[config.mk]
export PLATFORM = asap7
export DESIGN_NAME = text_pixel_pipeline_flat
export DESIGN_NICKNAME = d
export VERILOG_FILES = /design/src/rtl/text_pkg.sv /design/src/rtl/text_pixel_pipeline_if.sv /design/src/rtl/text_pixel_pipeline_cursor_blink.sv /design/src/rtl/text_pixel_pipeline.sv /design/src/flat_wrapper.sv
export SDC_FILE = /design/constraint.sdc
export NUM_CORES = 1
export LEC_CHECK = 0
export ABC_AREA = 0
export BUFFER_PORTS_ARGS = -buffer_cell BUFx2_ASAP7_75t_R
export CAP_MARGIN = 30
export CORE_UTILIZATION = 44
export CORNER = TC
export DETAILED_ROUTE_END_ITERATION = 10
export GPL_TIMING_DRIVEN = 0
export PLACE_DENSITY = 0.82
export SYNTH_ARGS = -nofsm -noshare
export SYNTH_HDL_FRONTEND = slang
export SYNTH_SLANG_ARGS = --single-unit
[constraint.sdc]
# times in ps, capacitances in fF
create_clock -name clk -period 544 [get_ports clk]
set_input_delay 27.2 -clock clk [delete_from_list [all_inputs] [get_ports clk]]
set_output_delay 27.2 -clock clk [all_outputs]
set_load 0.5 [all_outputs]
[src/rtl/text_pkg.sv]
// Shared constants and types for the text-mode pixel pipeline.
package text_pkg;
    localparam int CHAR_W   = 8;
    localparam int CHAR_H   = 16;
    localparam int PIPE_LAT = 4;
    localparam int DEF_COLS = 80;
    localparam int DEF_ROWS = 30;

    typedef logic [23:0] rgb888_t;
endpackage

[src/rtl/text_pixel_pipeline_if.sv]
// Memory-side bus of the text pipeline: character RAM address/data and font ROM drive/data.
// No handshake: both memories are free-running with exactly one cycle of read latency,
// data returned on the cycle after the address/code is presented.
interface text_pixel_pipeline_if;
    logic [11:0] char_addr;
    logic [7:0]  char_data;
    logic [7:0]  font_char;
    logic [3:0]  font_scanline;
    logic [7:0]  font_row;

    modport master (
        output char_addr, font_char, font_scanline,
        input  char_data, font_row
    );

    modport slave (
        input  char_addr, font_char, font_scanline,
        output char_data, font_row
    );
endinterface

[src/rtl/text_pixel_pipeline_cursor_blink.sv]
// Cursor blink generator: counts vsync rising edges modulo BLINK_FRAMES; on for the first half.
// Only instantiated when TEXT_CURSOR_EN is defined.
module cursor_blink #(
    parameter int BLINK_FRAMES = 32
) (
    input  logic clk,
    input  logic rst_n,
    input  logic vsync_i,
    output logic blink_on_o
);
    localparam int CW = (BLINK_FRAMES > 2) ? $clog2(BLINK_FRAMES) : 1;
    localparam logic [CW-1:0] LAST = CW'(BLINK_FRAMES - 1);
    localparam logic [CW-1:0] HALF = CW'(BLINK_FRAMES / 2);

    logic [CW-1:0] cnt_q, cnt_d;
    logic          vs_prev_q;

    always_comb begin
        cnt_d = cnt_q;
        if (vsync_i && !vs_prev_q) begin
            cnt_d = (cnt_q == LAST) ? '0 : cnt_q + CW'(1);
        end
    end

    always_ff @(posedge clk) begin
        if (!rst_n) begin
            cnt_q     <= '0;
            vs_prev_q <= 1'b0;
        end else begin
            cnt_q     <= cnt_d;
            vs_prev_q <= vsync_i;
        end
    end

    assign blink_on_o = (cnt_q < HALF);
endmodule

[src/rtl/text_pixel_pipeline.sv]
// Text-mode renderer: raster position -> char RAM -> font ROM -> RGB888, fixed 4-cycle latency.
// Optional blinking cursor inversion is enabled by defining TEXT_CURSOR_EN.
module text_pixel_pipeline
    import text_pkg::*;
#(
    parameter int COLS         = DEF_COLS,
    parameter int ROWS         = DEF_ROWS,
    parameter int BLINK_FRAMES = 32
) (
    input  logic                         clk,
    input  logic                         rst_n,
    input  logic [9:0]                   h_count,
    input  logic [9:0]                   v_count,
    input  logic                         video_active,
    input  logic                         hsync_in,
    input  logic                         vsync_in,
    text_pixel_pipeline_if.master        mem,
    input  rgb888_t                      fg_color,
    input  rgb888_t                      bg_color,
    input  logic [6:0]                   cursor_col,
    input  logic [4:0]                   cursor_row,
    input  logic                         cursor_en,
    output rgb888_t                      pixel_rgb,
    output logic                         de_out,
    output logic                         hsync_out,
    output logic                         vsync_out
);
    localparam logic [7:0] COLS_L = 8'(COLS);
    localparam logic [5:0] ROWS_L = 6'(ROWS);

    logic [6:0]  col;
    logic [2:0]  xbit;
    logic [4:0]  row;
    logic [3:0]  scan;
    logic        in_range;
    logic        hit_d;
    logic [11:0] addr_d;

    logic [11:0]         char_addr_q;
    logic [3:0]          scan0_q, scan1_q;
    logic [2:0]          xbit0_q, xbit1_q, xbit2_q;
    logic [2:0]          inr_q;
    logic [2:0]          hit_q;
    logic                run_q;
    logic [PIPE_LAT-1:0] de_sr_q, hs_sr_q, vs_sr_q;
    rgb888_t             pixel_q, pixel_d;
    logic                pix;

    assign col      = h_count[9:3];
    assign xbit     = h_count[2:0];
    assign row      = v_count[8:4];
    assign scan     = v_count[3:0];
    assign in_range = ({1'b0, col} < COLS_L) && ({1'b0, row} < ROWS_L);

    // row*80 + col as row*64 + row*16 + col; the address holds outside the visible text area.
    assign addr_d = (video_active && in_range)
                  ? ({1'b0, row, 6'b0} + {3'b0, row, 4'b0} + {5'b0, col})
                  : char_addr_q;

    logic unused_vmsb;
    assign unused_vmsb = v_count[9];

`ifdef TEXT_CURSOR_EN
    logic blink_on;

    cursor_blink #(
        .BLINK_FRAMES(BLINK_FRAMES)
    ) u_cursor_blink (
        .clk        (clk),
        .rst_n      (rst_n),
        .vsync_i    (vsync_in),
        .blink_on_o (blink_on)
    );

    assign hit_d = cursor_en && blink_on && (col == cursor_col) && (row == cursor_row)
                && (scan[3:1] == 3'b111);
`else
    logic unused_cursor;
    assign unused_cursor = ^{cursor_col, cursor_row, cursor_en, 32'(BLINK_FRAMES)};
    assign hit_d = 1'b0;
`endif

    always_comb begin
        pix     = mem.font_row[3'd7 - xbit2_q];
        pixel_d = bg_color;
        if (!de_sr_q[PIPE_LAT-2]) begin
            pixel_d = '0;
        end else if (inr_q[2] && (pix ^ hit_q[2])) begin
            pixel_d = fg_color;
        end
    end

    always_ff @(posedge clk) begin
        if (!rst_n) begin
            char_addr_q <= '0;
            scan0_q     <= '0;
            scan1_q     <= '0;
            xbit0_q     <= '0;
            xbit1_q     <= '0;
            xbit2_q     <= '0;
            inr_q       <= '0;
            hit_q       <= '0;
            run_q       <= 1'b0;
            de_sr_q     <= '0;
            hs_sr_q     <= '0;
            vs_sr_q     <= '0;
            pixel_q     <= '0;
        end else begin
            char_addr_q <= addr_d;
            scan0_q     <= scan;
            scan1_q     <= scan0_q;
            xbit0_q     <= xbit;
            xbit1_q     <= xbit0_q;
            xbit2_q     <= xbit1_q;
            inr_q       <= {inr_q[1:0], in_range};
            hit_q       <= {hit_q[1:0], hit_d};
            run_q       <= 1'b1;
            de_sr_q     <= {de_sr_q[PIPE_LAT-2:0], video_active};
            hs_sr_q     <= {hs_sr_q[PIPE_LAT-2:0], hsync_in};
            vs_sr_q     <= {vs_sr_q[PIPE_LAT-2:0], vsync_in};
            pixel_q     <= pixel_d;
        end
    end

    // run_q masks whatever the RAM returns while the pipeline is held in reset.
    assign mem.char_addr     = char_addr_q;
    assign mem.font_char     = run_q ? mem.char_data : 8'h00;
    assign mem.font_scanline = scan1_q;

    assign pixel_rgb = pixel_q;
    assign de_out    = de_sr_q[PIPE_LAT-1];
    assign hsync_out = hs_sr_q[PIPE_LAT-1];
    assign vsync_out = vs_sr_q[PIPE_LAT-1];
endmodule

[src/flat_wrapper.sv]
// flat-port wrapper written by rule: the top's interface ports become plain ports
module text_pixel_pipeline_flat import text_pkg::*;
#(
    parameter int COLS         = DEF_COLS,
    parameter int ROWS         = DEF_ROWS,
    parameter int BLINK_FRAMES = 32
)
  (clk, rst_n, h_count, v_count, video_active, hsync_in, vsync_in, fg_color, bg_color, cursor_col, cursor_row, cursor_en, pixel_rgb, de_out, hsync_out, vsync_out, mem_char_addr, mem_font_char, mem_font_scanline, mem_char_data, mem_font_row);
  text_pixel_pipeline_if mem_i ();
  input  logic clk;
  input  logic rst_n;
  input  logic [9:0] h_count;
  input  logic [9:0] v_count;
  input  logic video_active;
  input  logic hsync_in;
  input  logic vsync_in;
  input  rgb888_t fg_color;
  input  rgb888_t bg_color;
  input  logic [6:0] cursor_col;
  input  logic [4:0] cursor_row;
  input  logic cursor_en;
  output rgb888_t pixel_rgb;
  output logic de_out;
  output logic hsync_out;
  output logic vsync_out;
  output wire logic [$bits(mem_i.char_addr)-1:0] mem_char_addr;
  output wire logic [$bits(mem_i.font_char)-1:0] mem_font_char;
  output wire logic [$bits(mem_i.font_scanline)-1:0] mem_font_scanline;
  input wire logic [$bits(mem_i.char_data)-1:0] mem_char_data;
  input wire logic [$bits(mem_i.font_row)-1:0] mem_font_row;
  assign mem_char_addr = mem_i.char_addr;
  assign mem_font_char = mem_i.font_char;
  assign mem_font_scanline = mem_i.font_scanline;
  assign mem_i.char_data = mem_char_data;
  assign mem_i.font_row = mem_font_row;
  text_pixel_pipeline #(.COLS(COLS), .ROWS(ROWS), .BLINK_FRAMES(BLINK_FRAMES)) u_core (.clk(clk), .rst_n(rst_n), .h_count(h_count), .v_count(v_count), .video_active(video_active), .hsync_in(hsync_in), .vsync_in(vsync_in), .mem(mem_i), .fg_color(fg_color), .bg_color(bg_color), .cursor_col(cursor_col), .cursor_row(cursor_row), .cursor_en(cursor_en), .pixel_rgb(pixel_rgb), .de_out(de_out), .hsync_out(hsync_out), .vsync_out(vsync_out));
endmodule
-- Word level (Yosys, flattened, before mapping)
Index checks and enable logic that the tools add are counted.
- bits of input ports: 102
- output and inout port bits: 51
- word-level logic and storage cells: 30
- register bits after elaboration: 72
- add/subtract/negate cells: 3
- bitwise gates (word level): 1
- mux-type cells: 5
- magnitude comparators: 3
- reductions and logical operators: 4
- operator list (operator ; number):
    24-bit 2-to-1 mux ; 1
    11-bit by 9-bit adder with 12-bit output ; 1
    12-bit by 7-bit adder with 12-bit output ; 1
    8-bit 2-to-1 mux ; 1
    7-bit less-than comparator, second input constant ; 1
    5-bit less-than comparator, second input constant ; 1
    3-bit by 4-bit less-than comparator with 1-bit output, second input constant ; 1
    1-bit binary-select mux with 3-bit select ; 1
    1-bit logical AND ; 3
    3-bit subtractor, first input constant ; 1
    1-bit 2-to-1 mux ; 2
    2-bit AND reduction ; 1
    1-bit XOR ; 1

-- Depth between registers and ports, before layout
Gate-level depths: netlist (run 1).
- word-level depth: 6
- depth in mapped cells: 9
- gate-level depth less buffers: 9

-- Worst setup path before layout (run 1)
Ideal clock, no wire load.
- path kind: input to register
- start: input port v_count[4]
- end: register u_core.char_addr_q[9] (netlist: u_core.mem.char_addr[9])
- data required time: 523.9 ps
- slack: 214.4 ps
- stages: 9
- buffers on the path: 0
- setup time: 20.1 ps
- arrival time: 309.5 ps
- cells stage by stage: INVx1 FAx1 INVx1 FAx1 AND2x2 OA21x2 AO221x1 XNOR2x1 OA211x2
- cells in the longest elaborated chain, start to end: 3
- elaborated cells on any way between the ends: 5
- RTL lines (what ; RTL line ; text):
    from (decl) ; flat_wrapper.sv:13 ; input logic [9:0] v_count;
    branches (longest 3 deep; another with 11-bit by 9-bit adder with 12-bit output) ; -- ;
    to (signal assigned) ; text_pixel_pipeline.sv:109 ; char_addr_q <= addr_d;
    to (decl) ; text_pixel_pipeline.sv:39 ; logic [11:0] char_addr_q;
Several ways; the timed one is not identified.
A chain may end at the register's enable or synchronous reset.

-- Worst setup path in the final report (run 1)
- start: input port h_count[9]
- end: register u_core.char_addr_q[9] (netlist: u_core.mem.char_addr[9])
- cells in the longest elaborated chain, start to end: 3
- elaborated cells on any way between the ends: 4
- RTL lines (what ; RTL line ; text):
    from (decl) ; flat_wrapper.sv:12 ; input logic [9:0] h_count;
    branches (longest 3 deep; another with 12-bit by 7-bit adder with 12-bit output) ; -- ;
Several ways; the timed one is not identified.

==> reports/results.tsv, run 1 <==
metric	value	unit
crit_path_cell_trace	BUFx2 -> BUFx2 -> INVx1 -> FAx1 -> INVx1 -> FAx1 -> AND2x2 -> OA21x2 -> AO221x1 -> XNOR2x1 -> OA211x2	
hp-start	vsync_in	
numClockSinks	69	
dieArea	144	µm²
drc	0	
synth_common_cells	DFFHQNx1, INVx1, AND3x1	
power	322	µW
syn_nets	441	
start_util	0.457	
endpoint_kind	flop	
h-tree-depth	3	
ys_top_cells_by_area	DFFHQNx1, AND5x1, INVx1	
cts_tree	done	
yosysUniqueCellTypes	30	
synth.most_common_cell	DFFHQNx1	
setup_tns	0	ps
crit_type	in2reg	
outcome	finished, final reports clean	
layout.nets	668	
cp.required	596	ps
hold_path_class	in2reg	
min_period	314	ps
min_path_cells	4	
vias	3740	
peakVddDrop	2160	µV
cp_slowest_cell	FAx1	
netlist.area_leader.share	0.456	
drt_iter0_markers	82	
place_ws	164	ps
grt_pass1_wl	1.67	mm
std_cell_rows	36	
grt_pass1_vias	3700	
crit_start	h_count[9]	
finalCritPeriodShare	0.577	
gr-total-overflow	0	
grt_max_degree	15	
netlist_area	44.1	µm²
synth_area_leader_cell	DFFHQNx1	
place_congestion	0.527	
via_per_inst	5.83	
critPathMaxStageDelay	82	ps
worstPathMaxFanout	6	
setup_ws	230	ps
r2r_setup_slack	254	ps
wl_per_cell	1.61	µm
startpoint_type	input port	
final_area	63.9	µm²
instances_no_fill	641	
clk_latency	66	ps
slew_headroom	0.683	
dp_hpwl	759	µm
placed_area	56.1	µm²
ys_seq_area_frac	0.456	
synth_flop_cell	DFFHQNx1	
cts-root-buf	BUFx2	
die-width	12.0	µm
cts_made_buffers	9	
syn_area_per_cell	0.131	µm²
ios	153	
ys_ff_latch	69	
p_per_area	5040	nW/µm²
max_freq	3.19	GHz
syn_to_final_growth	44.9	%
synth-async-reset-ratio	0	
coreArea	96.6	µm²
ys_warn_count	1	
drive_gt1_frac	0.596	
reg2regPathDepth	8	
holdPathEnd	u_core.vs_sr_q[0]	
skew	6.44	ps
maxCapViolCount	0	
num_antenna_cells	0	
slew_viol_final	0	
tightestPinTransition	102	ps
first_pass_iters	3	
setup_viol	0	
io_buffers	136	
die_h	12.0	µm
wirelength	1.04	mm
r2r_start	u_core.xbit2_q[1]	
cp.arrival	366	ps
path_clk_slew	41	ps
rsz0062_at_grt	no	
crit-reg2reg-capture	u_core.pixel_rgb[17]	
synthCells	337	
placed_cells	545	
drtAntennaViolNets	0	
clockBufferDepth	2	
p_leak	0.0599	µW
cts_setup_buffers	0	
hold_viol_final	0	
grtUsageTotal	0.0878	
[final cells by class]
cell class,count,area (µm²)
plain buffers,24,2.10
clock buffers,10,1.09
clock inverters,6,0.846
fillers,487,32.7
inverters,58,2.54
multi-input cells,186,19.3
flip-flops and latches,69,20.1
well taps,72,2.10
repair buffers,216,15.7
[how the worst max path moves through the flow]
stage	end	slack (ps)	cells past startpoint
floorplan	u_core.mem.char_addr[9]	214	9
global placement	u_core.mem.char_addr[9]	173	10
detailed placement	u_core.mem.char_addr[9]	164	10
CTS	u_core.mem.char_addr[9]	239	10
global route	u_core.mem.char_addr[9]	224	11
finish	u_core.mem.char_addr[9]	230	11
[stage by stage]
| stage | util | hold WS, ps |
|---|---|---|
| final | 0.662 | 6.57 |
| after global routing | 0.662 | 0.155 |
| after CTS | 0.655 | 2.43 |
| after detailed placement | 0.581 | 39.8 |
| after global placement | 0.581 | 39.9 |
| after floorplan | - | 16.6 |
[state kept, by name, summed over array words and instances, names as in the netlist]
register and flops:
u_core.mem.font_scanline 4, u_core.hs_sr_q 4, u_core.run_q 1, u_core.mem.char_addr 12
u_core.xbit2_q 3, u_core.vs_sr_q 4, u_core.inr_q 3, u_core.xbit0_q 3
u_core.pixel_rgb 24, u_core.scan0_q 4, u_core.de_sr_q 4, u_core.xbit1_q 3
[critical path, delay by kind of cell]
family / cells / cell delay (ps)
AOI/OAI and AO/OA: 3 / 74
buffers and inverters: 4 / 74
and+or+nand+nor: 1 / 34
adders and majority gates: 2 / 132
xor gates and xnor gates: 1 / 23
[routing by layer]
layer | global-route usage | wire (µm)
M2 | 0.183 | 382
M3 | 0.179 | 487
M4 | 0.0280 | 102
M5 | 0.0398 | 62
M6 | 0 | 0
M7 | 0 | 0
[report_power, final]
group          internal (µW)  switching, µW  leakage (µW)  total [µW]
sequential               155           2.21        0.0154         157
clock                   42.1           63.0       0.00212         105
combinational           35.0           24.6        0.0424        59.7
[logic make-up after synthesis]
| group | synth area share |
|---|---|
| simple gates | 0.252 |
| buf+inv | 0.105 |
| flops | 0.456 |
| compound gates | 0.138 |
| xor+xnor | 0.0367 |
| fa+ha+maj | 0.0122 |
[what timing repair did]
item                                    4_1_cts  5_1_grt
endpoints found under the setup margin        0        0
hold buffers                                 72        8
hold endpoints to repair                     37        8
resized for setup                             0        0
[cell usage in the layout (no fill, tap or decap), types with 3 or more instances in the layout]
master and instances:
AO21x1 7, BUFx3 11, OAI21x1 3, BUFx2 235, NAND2x1 7, AND5x1 24, XNOR2x2 5, OA211x2 15
AND2x2 25, DFFHQNx1 69, AND3x1 27, INVx5 3, OA21x2 5, NOR2x1 21, XOR2x2 4, OR2x2 7
AO21x2 20, INVx1 58
Note: power is estimated with default switching activity, not from simulation.
==> run 2, diff against run 1 <==
- clock period: 544 -> 310 ps (I/O delays scaled with it)
==> run 2 against run 1 <==
Largest cell class is now buffers. Power up 83%. Die area unchanged. Count of clock-buffer cells in the layout unchanged. Critical endpoint is now u_core.pixel_rgb[11]. Global-route usage up 0.82 points. Critical path type is now reg2reg. Core utilization up 4.9 points.
==> reports/results.tsv, run 2 (synthesized netlist as in run 1, its figures left out) <==
metric	value	unit	change
outcome	finished, final reports clean		unchanged
reg2regPathDepth	8		unchanged
clockBufferDepth	2		unchanged
gr-total-overflow	0		unchanged
via_per_inst	5.82		was 5.83
final_common_cell	BUFx2		unchanged
grt_pass1_vias	3850		was 3,700
final_area	68.6	µm²	was 63.9 µm²
ios	153		unchanged
slew_headroom	0.689		was 0.683
start_util	0.457		unchanged
grt_util_m2	0.189		was 0.183
use_m4	0.0261		was 0.0280
drc	0		unchanged
tightestPinTransition	99.6	ps	was 102 ps
wl_per_cell	1.73	µm	was 1.61 µm
r2r_start	u_core.xbit2_q[1]		unchanged
wirelength	1.21	mm	was 1.04 mm
grt_pass1_wl	1.80	mm	was 1.67 mm
grt_max_degree	16		was 15
numClockSinks	69		unchanged
cts-root-buf	BUFx2		unchanged
crit-reg2reg-capture	u_core.pixel_rgb[11]		was u_core.pixel_rgb[17]
skew	6.53	ps	was 6.44 ps
syn_to_final_growth	55.6	%	was 44.9%
dieArea	144	µm²	unchanged
die-width	12.0	µm	unchanged
drtAntennaViolNets	0		unchanged
dp_hpwl	770	µm	was 759 µm
grt-busiest-layer	M3		was M2
min_period	295	ps	
slew_viol_final	0		unchanged
crit_start	u_core.xbit2_q[1]		was h_count[9]
startpoint_type	flop		was input port
finalCritPeriodShare	0.953		
first_pass_iters	3		unchanged
peakVddDrop	4070	µV	was 2160 µV
endpoint_kind	flop		unchanged
h-tree-depth	3		unchanged
placed_area	56.1	µm²	about the same
final_cell_mix	BUFx2, DFFHQNx1, INVx1, AND3x1, AND2x2		unchanged
clk_latency	67	ps	was 66 ps
r2r_setup_slack	15	ps	was 254 ps
drive_gt1_frac	0.637		was 0.596
timing.critical_path.to	u_core.pixel_rgb[11]		was u_core.mem.char_addr[9]
worstPathMaxFanout	10		was 6
p_leak	0.0644	µW	was 0.0599 µW
path_clk_slew	44	ps	was 41 ps
cts_made_buffers	9		unchanged
crit_type	reg2reg		was in2reg
placed_cells	545		unchanged
hold_viol_final	0		unchanged
hold_path_class	in2reg		unchanged
grtUsageTotal	0.0960		was 0.0878
vias	4086		was 3,740
place_congestion	0.531		was 0.527
p_per_area	8570	nW/µm²	was 5040 nW/µm²
std_cell_rows	36		unchanged
largest_reg_flops	24		unchanged
cts.repair.resized	0		unchanged
rsz0062_at_grt	no		unchanged
coreArea	96.6	µm²	unchanged
cp.required	364	ps	was 596 ps
drt_iter0_markers	104		was 82
layout.nets	729		was 668
fill_cells	434		was 487
num_antenna_cells	0		unchanged
instances_no_fill	702		was 641
die_h	12.0	µm	unchanged
cp.arrival	350	ps	was 366 ps
cts_tree	done		unchanged
io_buffers	136		unchanged
whs	4.98	ps	was 6.57 ps
max_freq	3.38	GHz	
use_m3	0.202		was 0.179
power	588	µW	was 322 µW
maxCapViolCount	0		unchanged
setup_viol	0		unchanged
## run 2: critical path: stages (launching register included)
cell	delay, ps
DFFHQNx1	61
BUFx6f	23
NAND2x1	8
OA211x2	36
OAI21x1	33
BUFx3	37
AND5x1	44
AO21x2	19
BUFx2	18
## run 2: stage by stage
step | setup slack (ps) | util | setup TNS, ps
floorplan | 1.36 | - | 0
global placement | -41.4 | 0.581 | -70.1
detailed placement | -48.0 | 0.581 | -82.3
CTS | 18.0 | 0.689 | 0
global route | 6.45 | 0.711 | 0
finish | 14.5 | 0.711 | 0
## run 2: timing repair
item,in CTS,in global routing
setup buffers,0,0
endpoints found under the setup margin,0,0
hold buffers,113,28
endpoints found under the hold margin,43,26
## run 2: how the worst min path moves through the flow
stage,to,cells past startpoint,from
after CTS,u_core.run_q,3,rst_n
after global routing,u_core.vs_sr_q[0],5,vsync_in
after detailed placement,u_core.run_q,1,rst_n
final,u_core.mem.char_addr[10],4,v_count[8]
after floorplan,u_core.run_q,0,rst_n
after global placement,u_core.run_q,1,rst_n
## run 2: final cells by class
cell class	count	area, µm²	area share
Timing Repair Buffer	277	20.2	0.294
Sequential cell	69	20.1	0.293
Multi-Input combinational cell	186	19.3	0.282
Inverter	58	2.55	0.0372
Buffer	24	2.10	0.0306
Tap cell	72	2.10	0.0306
Clock inverter	6	1.12	0.0164
Clock buffer	10	1.09	0.0159
## run 2: metal layers
layer | wire length (µm) | share of wire | vias up
M3 | 626 | 0.52 | 297
M7 | 0 | 0 | -
M1 | - | - | 1690
M6 | 0 | 0 | 0
M4 | 111 | 0.092 | 75
M5 | 70 | 0.058 | 0
M2 | 405 | 0.33 | 2024
## run 2: where the power goes
part	internal, µW	switching, µW
logic	71.2	47.8
registers	271	3.96
clock network	75.9	118
==> run 3, diff against run 2 <==
- ABC_AREA: 0 -> 1
- MAX_ROUTING_LAYER: not set -> M5
- PLACE_DENSITY: 0.82 -> 0.81
==> run 3 against run 2 <==
Die area rose by 4.3%. Core utilization rose by 3.3 points. Final area rose by 10%. Critical endpoint is now u_core.pixel_rgb[18]. Non-clock buffer count rose by 53. Critical path type unchanged. Combinational power rose by 19%. Maximum frequency fell by 1.2%.
==> reports/results.tsv, run 3 <==
metric	value	unit	change
ys_top_cells_by_area	DFFHQNx1, OAI21x1, AOI21x1		was DFFHQNx1, AND5x1, INVx1
setup_tns	0	ps	unchanged
startpoint_type	flop		unchanged
syn_area_per_cell	0.132	µm²	was 0.131 µm²
largest_reg_flops	24		unchanged
crit_type	reg2reg		unchanged
grtUsageTotal	0.111		was 0.0960
grt_pass1_vias	3777		was 3,850
p_per_area	8260	nW/µm²	was 8570 nW/µm²
finalCritPeriodShare	0.964		was 0.953
yosysUniqueCellTypes	23		was 30
instances_no_fill	777		was 702
fill_cells	447		was 434
wirelength	1.25	mm	was 1.21 mm
final_cell_mix	BUFx2, INVx1, DFFHQNx1, OAI21x1, NOR2x1		was BUFx2, DFFHQNx1, INVx1, AND3x1, AND2x2
max_freq	3.34	GHz	was 3.38 GHz
drtAntennaViolNets	0		unchanged
maxCapViolCount	0		unchanged
grt_pass1_wl	1.66	mm	was 1.80 mm
skew	6.41	ps	was 6.53 ps
p_sw	176	µW	was 169 µW
synth_common_cells	DFFHQNx1, INVx1, OAI21x1		was DFFHQNx1, INVx1, AND3x1
p_leak	0.0687	µW	was 0.0644 µW
p_int	450	µW	was 418 µW
endpoint_kind	flop		unchanged
slew_viol_final	0		unchanged
dieArea	150	µm²	was 144 µm²
placed_cells	561		was 545
drt_iter0_markers	37		was 104
cts_tree	done		unchanged
cts-root-buf	BUFx2		unchanged
via_per_inst	5.43		was 5.82
clk_latency	66	ps	was 67 ps
grt_max_degree	15		was 16
p_sw_frac	0.281		was 0.288
wl_per_cell	1.61	µm	was 1.73 µm
final_common_cell	BUFx2		unchanged
syn_to_final_growth	63.5	%	was 55.6%
io_buffers	137		was 136
std_cell_rows	37		was 36
r2r_start	u_core.xbit2_q[1]		unchanged
ys_warn_count	1		unchanged
ios	153		unchanged
worstPathMaxFanout	10		unchanged
netlist_area	46.4	µm²	was 44.1 µm²
cts_made_buffers	9		unchanged
first_pass_iters	4		was 3
min_period	299	ps	was 295 ps
place_congestion	0.575		was 0.531
combPwrFrac	0.227		was 0.202
path_clk_slew	42	ps	was 44 ps
drc	0		unchanged
drive_gt1_frac	0.627		was 0.637
synth_flop_cell	DFFHQNx1		unchanged
dp_hpwl	712	µm	was 770 µm
netlist.area_leader.share	0.434		was 0.456
cp.required	359	ps	was 364 ps
numClockSinks	69		unchanged
clockBufferDepth	2		unchanged
die_h	12.3	µm	was 12.0 µm
h-tree-depth	3		unchanged
synth_area_leader_cell	DFFHQNx1		unchanged
cp.arrival	348	ps	was 350 ps
hold_path_class	in2reg		unchanged
synth-async-reset-ratio	0		unchanged
ys_seq_area_frac	0.434		was 0.456
cts.repair.resized	0		unchanged
layout.nets	802		was 729
rsz0062_at_grt	no		unchanged
coreArea	102	µm²	was 96.6 µm²
outcome	finished, final reports clean		unchanged
syn_nets	454		was 441
hp-start	fg_color[2]		was v_count[8]
slew_headroom	0.781		was 0.689
pwr-share-clk	0.332		was 0.329
hold_viol_final	0		unchanged
crit_start	u_core.xbit2_q[1]		unchanged
num_antenna_cells	0		unchanged
tightestPinTransition	70.1	ps	was 99.6 ps
die-width	12.3	µm	was 12.0 µm
setup_viol	0		unchanged
vias	4222		was 4,086
ys_ff_latch	69		unchanged
gr-total-overflow	0		unchanged
synthCells	350		was 337
start_util	0.455		was 0.457
p_seq_frac	0.440		was 0.468
peakVddDrop	3470	µV	was 4070 µV
[run 3: critical path: stages, from the launching register on]
cell and delay, ps:
DFFHQNx1 69, INVx1 21, OA21x2 24, OA21x2 22
OAI21x1 9, BUFx3 28, NOR2x2 29, BUFx12f 31
NAND2x2 9, BUFx2 20, AOI21x1 12
[run 3: cells by family (layout without fill, tap and decap cells)]
logic type,after synthesis,in the layout,share of synthesized area
buffers and inverters,87,440,0.102
flip-flops,69,69,0.434
adder cells (fa/ha/maj),2,2,0.00881
AO/OA/AOI/OAI,89,89,0.214
XOR/XNOR,10,10,0.0346
AND/OR/NAND/NOR,93,93,0.207
[run 3: area by class of cell]
cell class                 instances  area (µm²)  area share
buffer                            17        1.63      0.0215
clock buffer                      12        1.50      0.0198
clock inverter                     4        1.11      0.0146
inverter                          70        3.09      0.0408
multi-input combinational        194        21.5       0.284
sequential                        69        20.1       0.265
tap                               74        2.16      0.0285
timing repair buffer             337        24.7       0.326
[run 3: final timing paths]
kind | end | slack (ps) | cells past startpoint
min reg2reg | u_core.hs_sr_q[3] | 41 | 1
min | u_core.pixel_rgb[2] | 7 | 5
max | u_core.pixel_rgb[18] | 11 | 10
max reg2reg | u_core.pixel_rgb[18] | 11 | 10
[run 3: repair_timing]
action                                 CTS  global route
setup endpoints to repair                0             3
endpoints found under the hold margin   45            24
setup buffers                            0             4
hold buffers                           118            78
[run 3: power groups by stage]
stage | combinational, µW | clock, µW | sequential (µW)
2_1_floorplan | 64.5 | 0 | 287
3_3_place_gp | 99.5 | 0 | 287
3_5_place_dp | 101 | 0 | 287
4_1_cts | 126 | 210 | 276
5_1_grt | 149 | 220 | 276
6_report | 142 | 208 | 276
[run 3: layer usage]
layer / global-route usage / wire length, µm / share of wire
M3: 0.178 / 625 / 0.50
M6: - / 0 / 0
M2: 0.169 / 405 / 0.32
M4: 0.0338 / 163 / 0.13
M7: - / 0 / 0
M5: 0.0341 / 58 / 0.046
[run 3: stage by stage]
step	cell area, µm²	setup slack (ps)	utilization	hold WS (ps)	power (µW)
after floorplan	46.4	46.9	-	4.89	351
after global placement	58.5	27.1	0.574	23.9	387
after CTS	69.7	4.98	0.684	-36.8	612
after detailed placement	58.5	21.6	0.574	23.9	388
after global routing	75.8	2.90	0.744	2.16	646
final	75.8	11.0	0.744	6.60	626
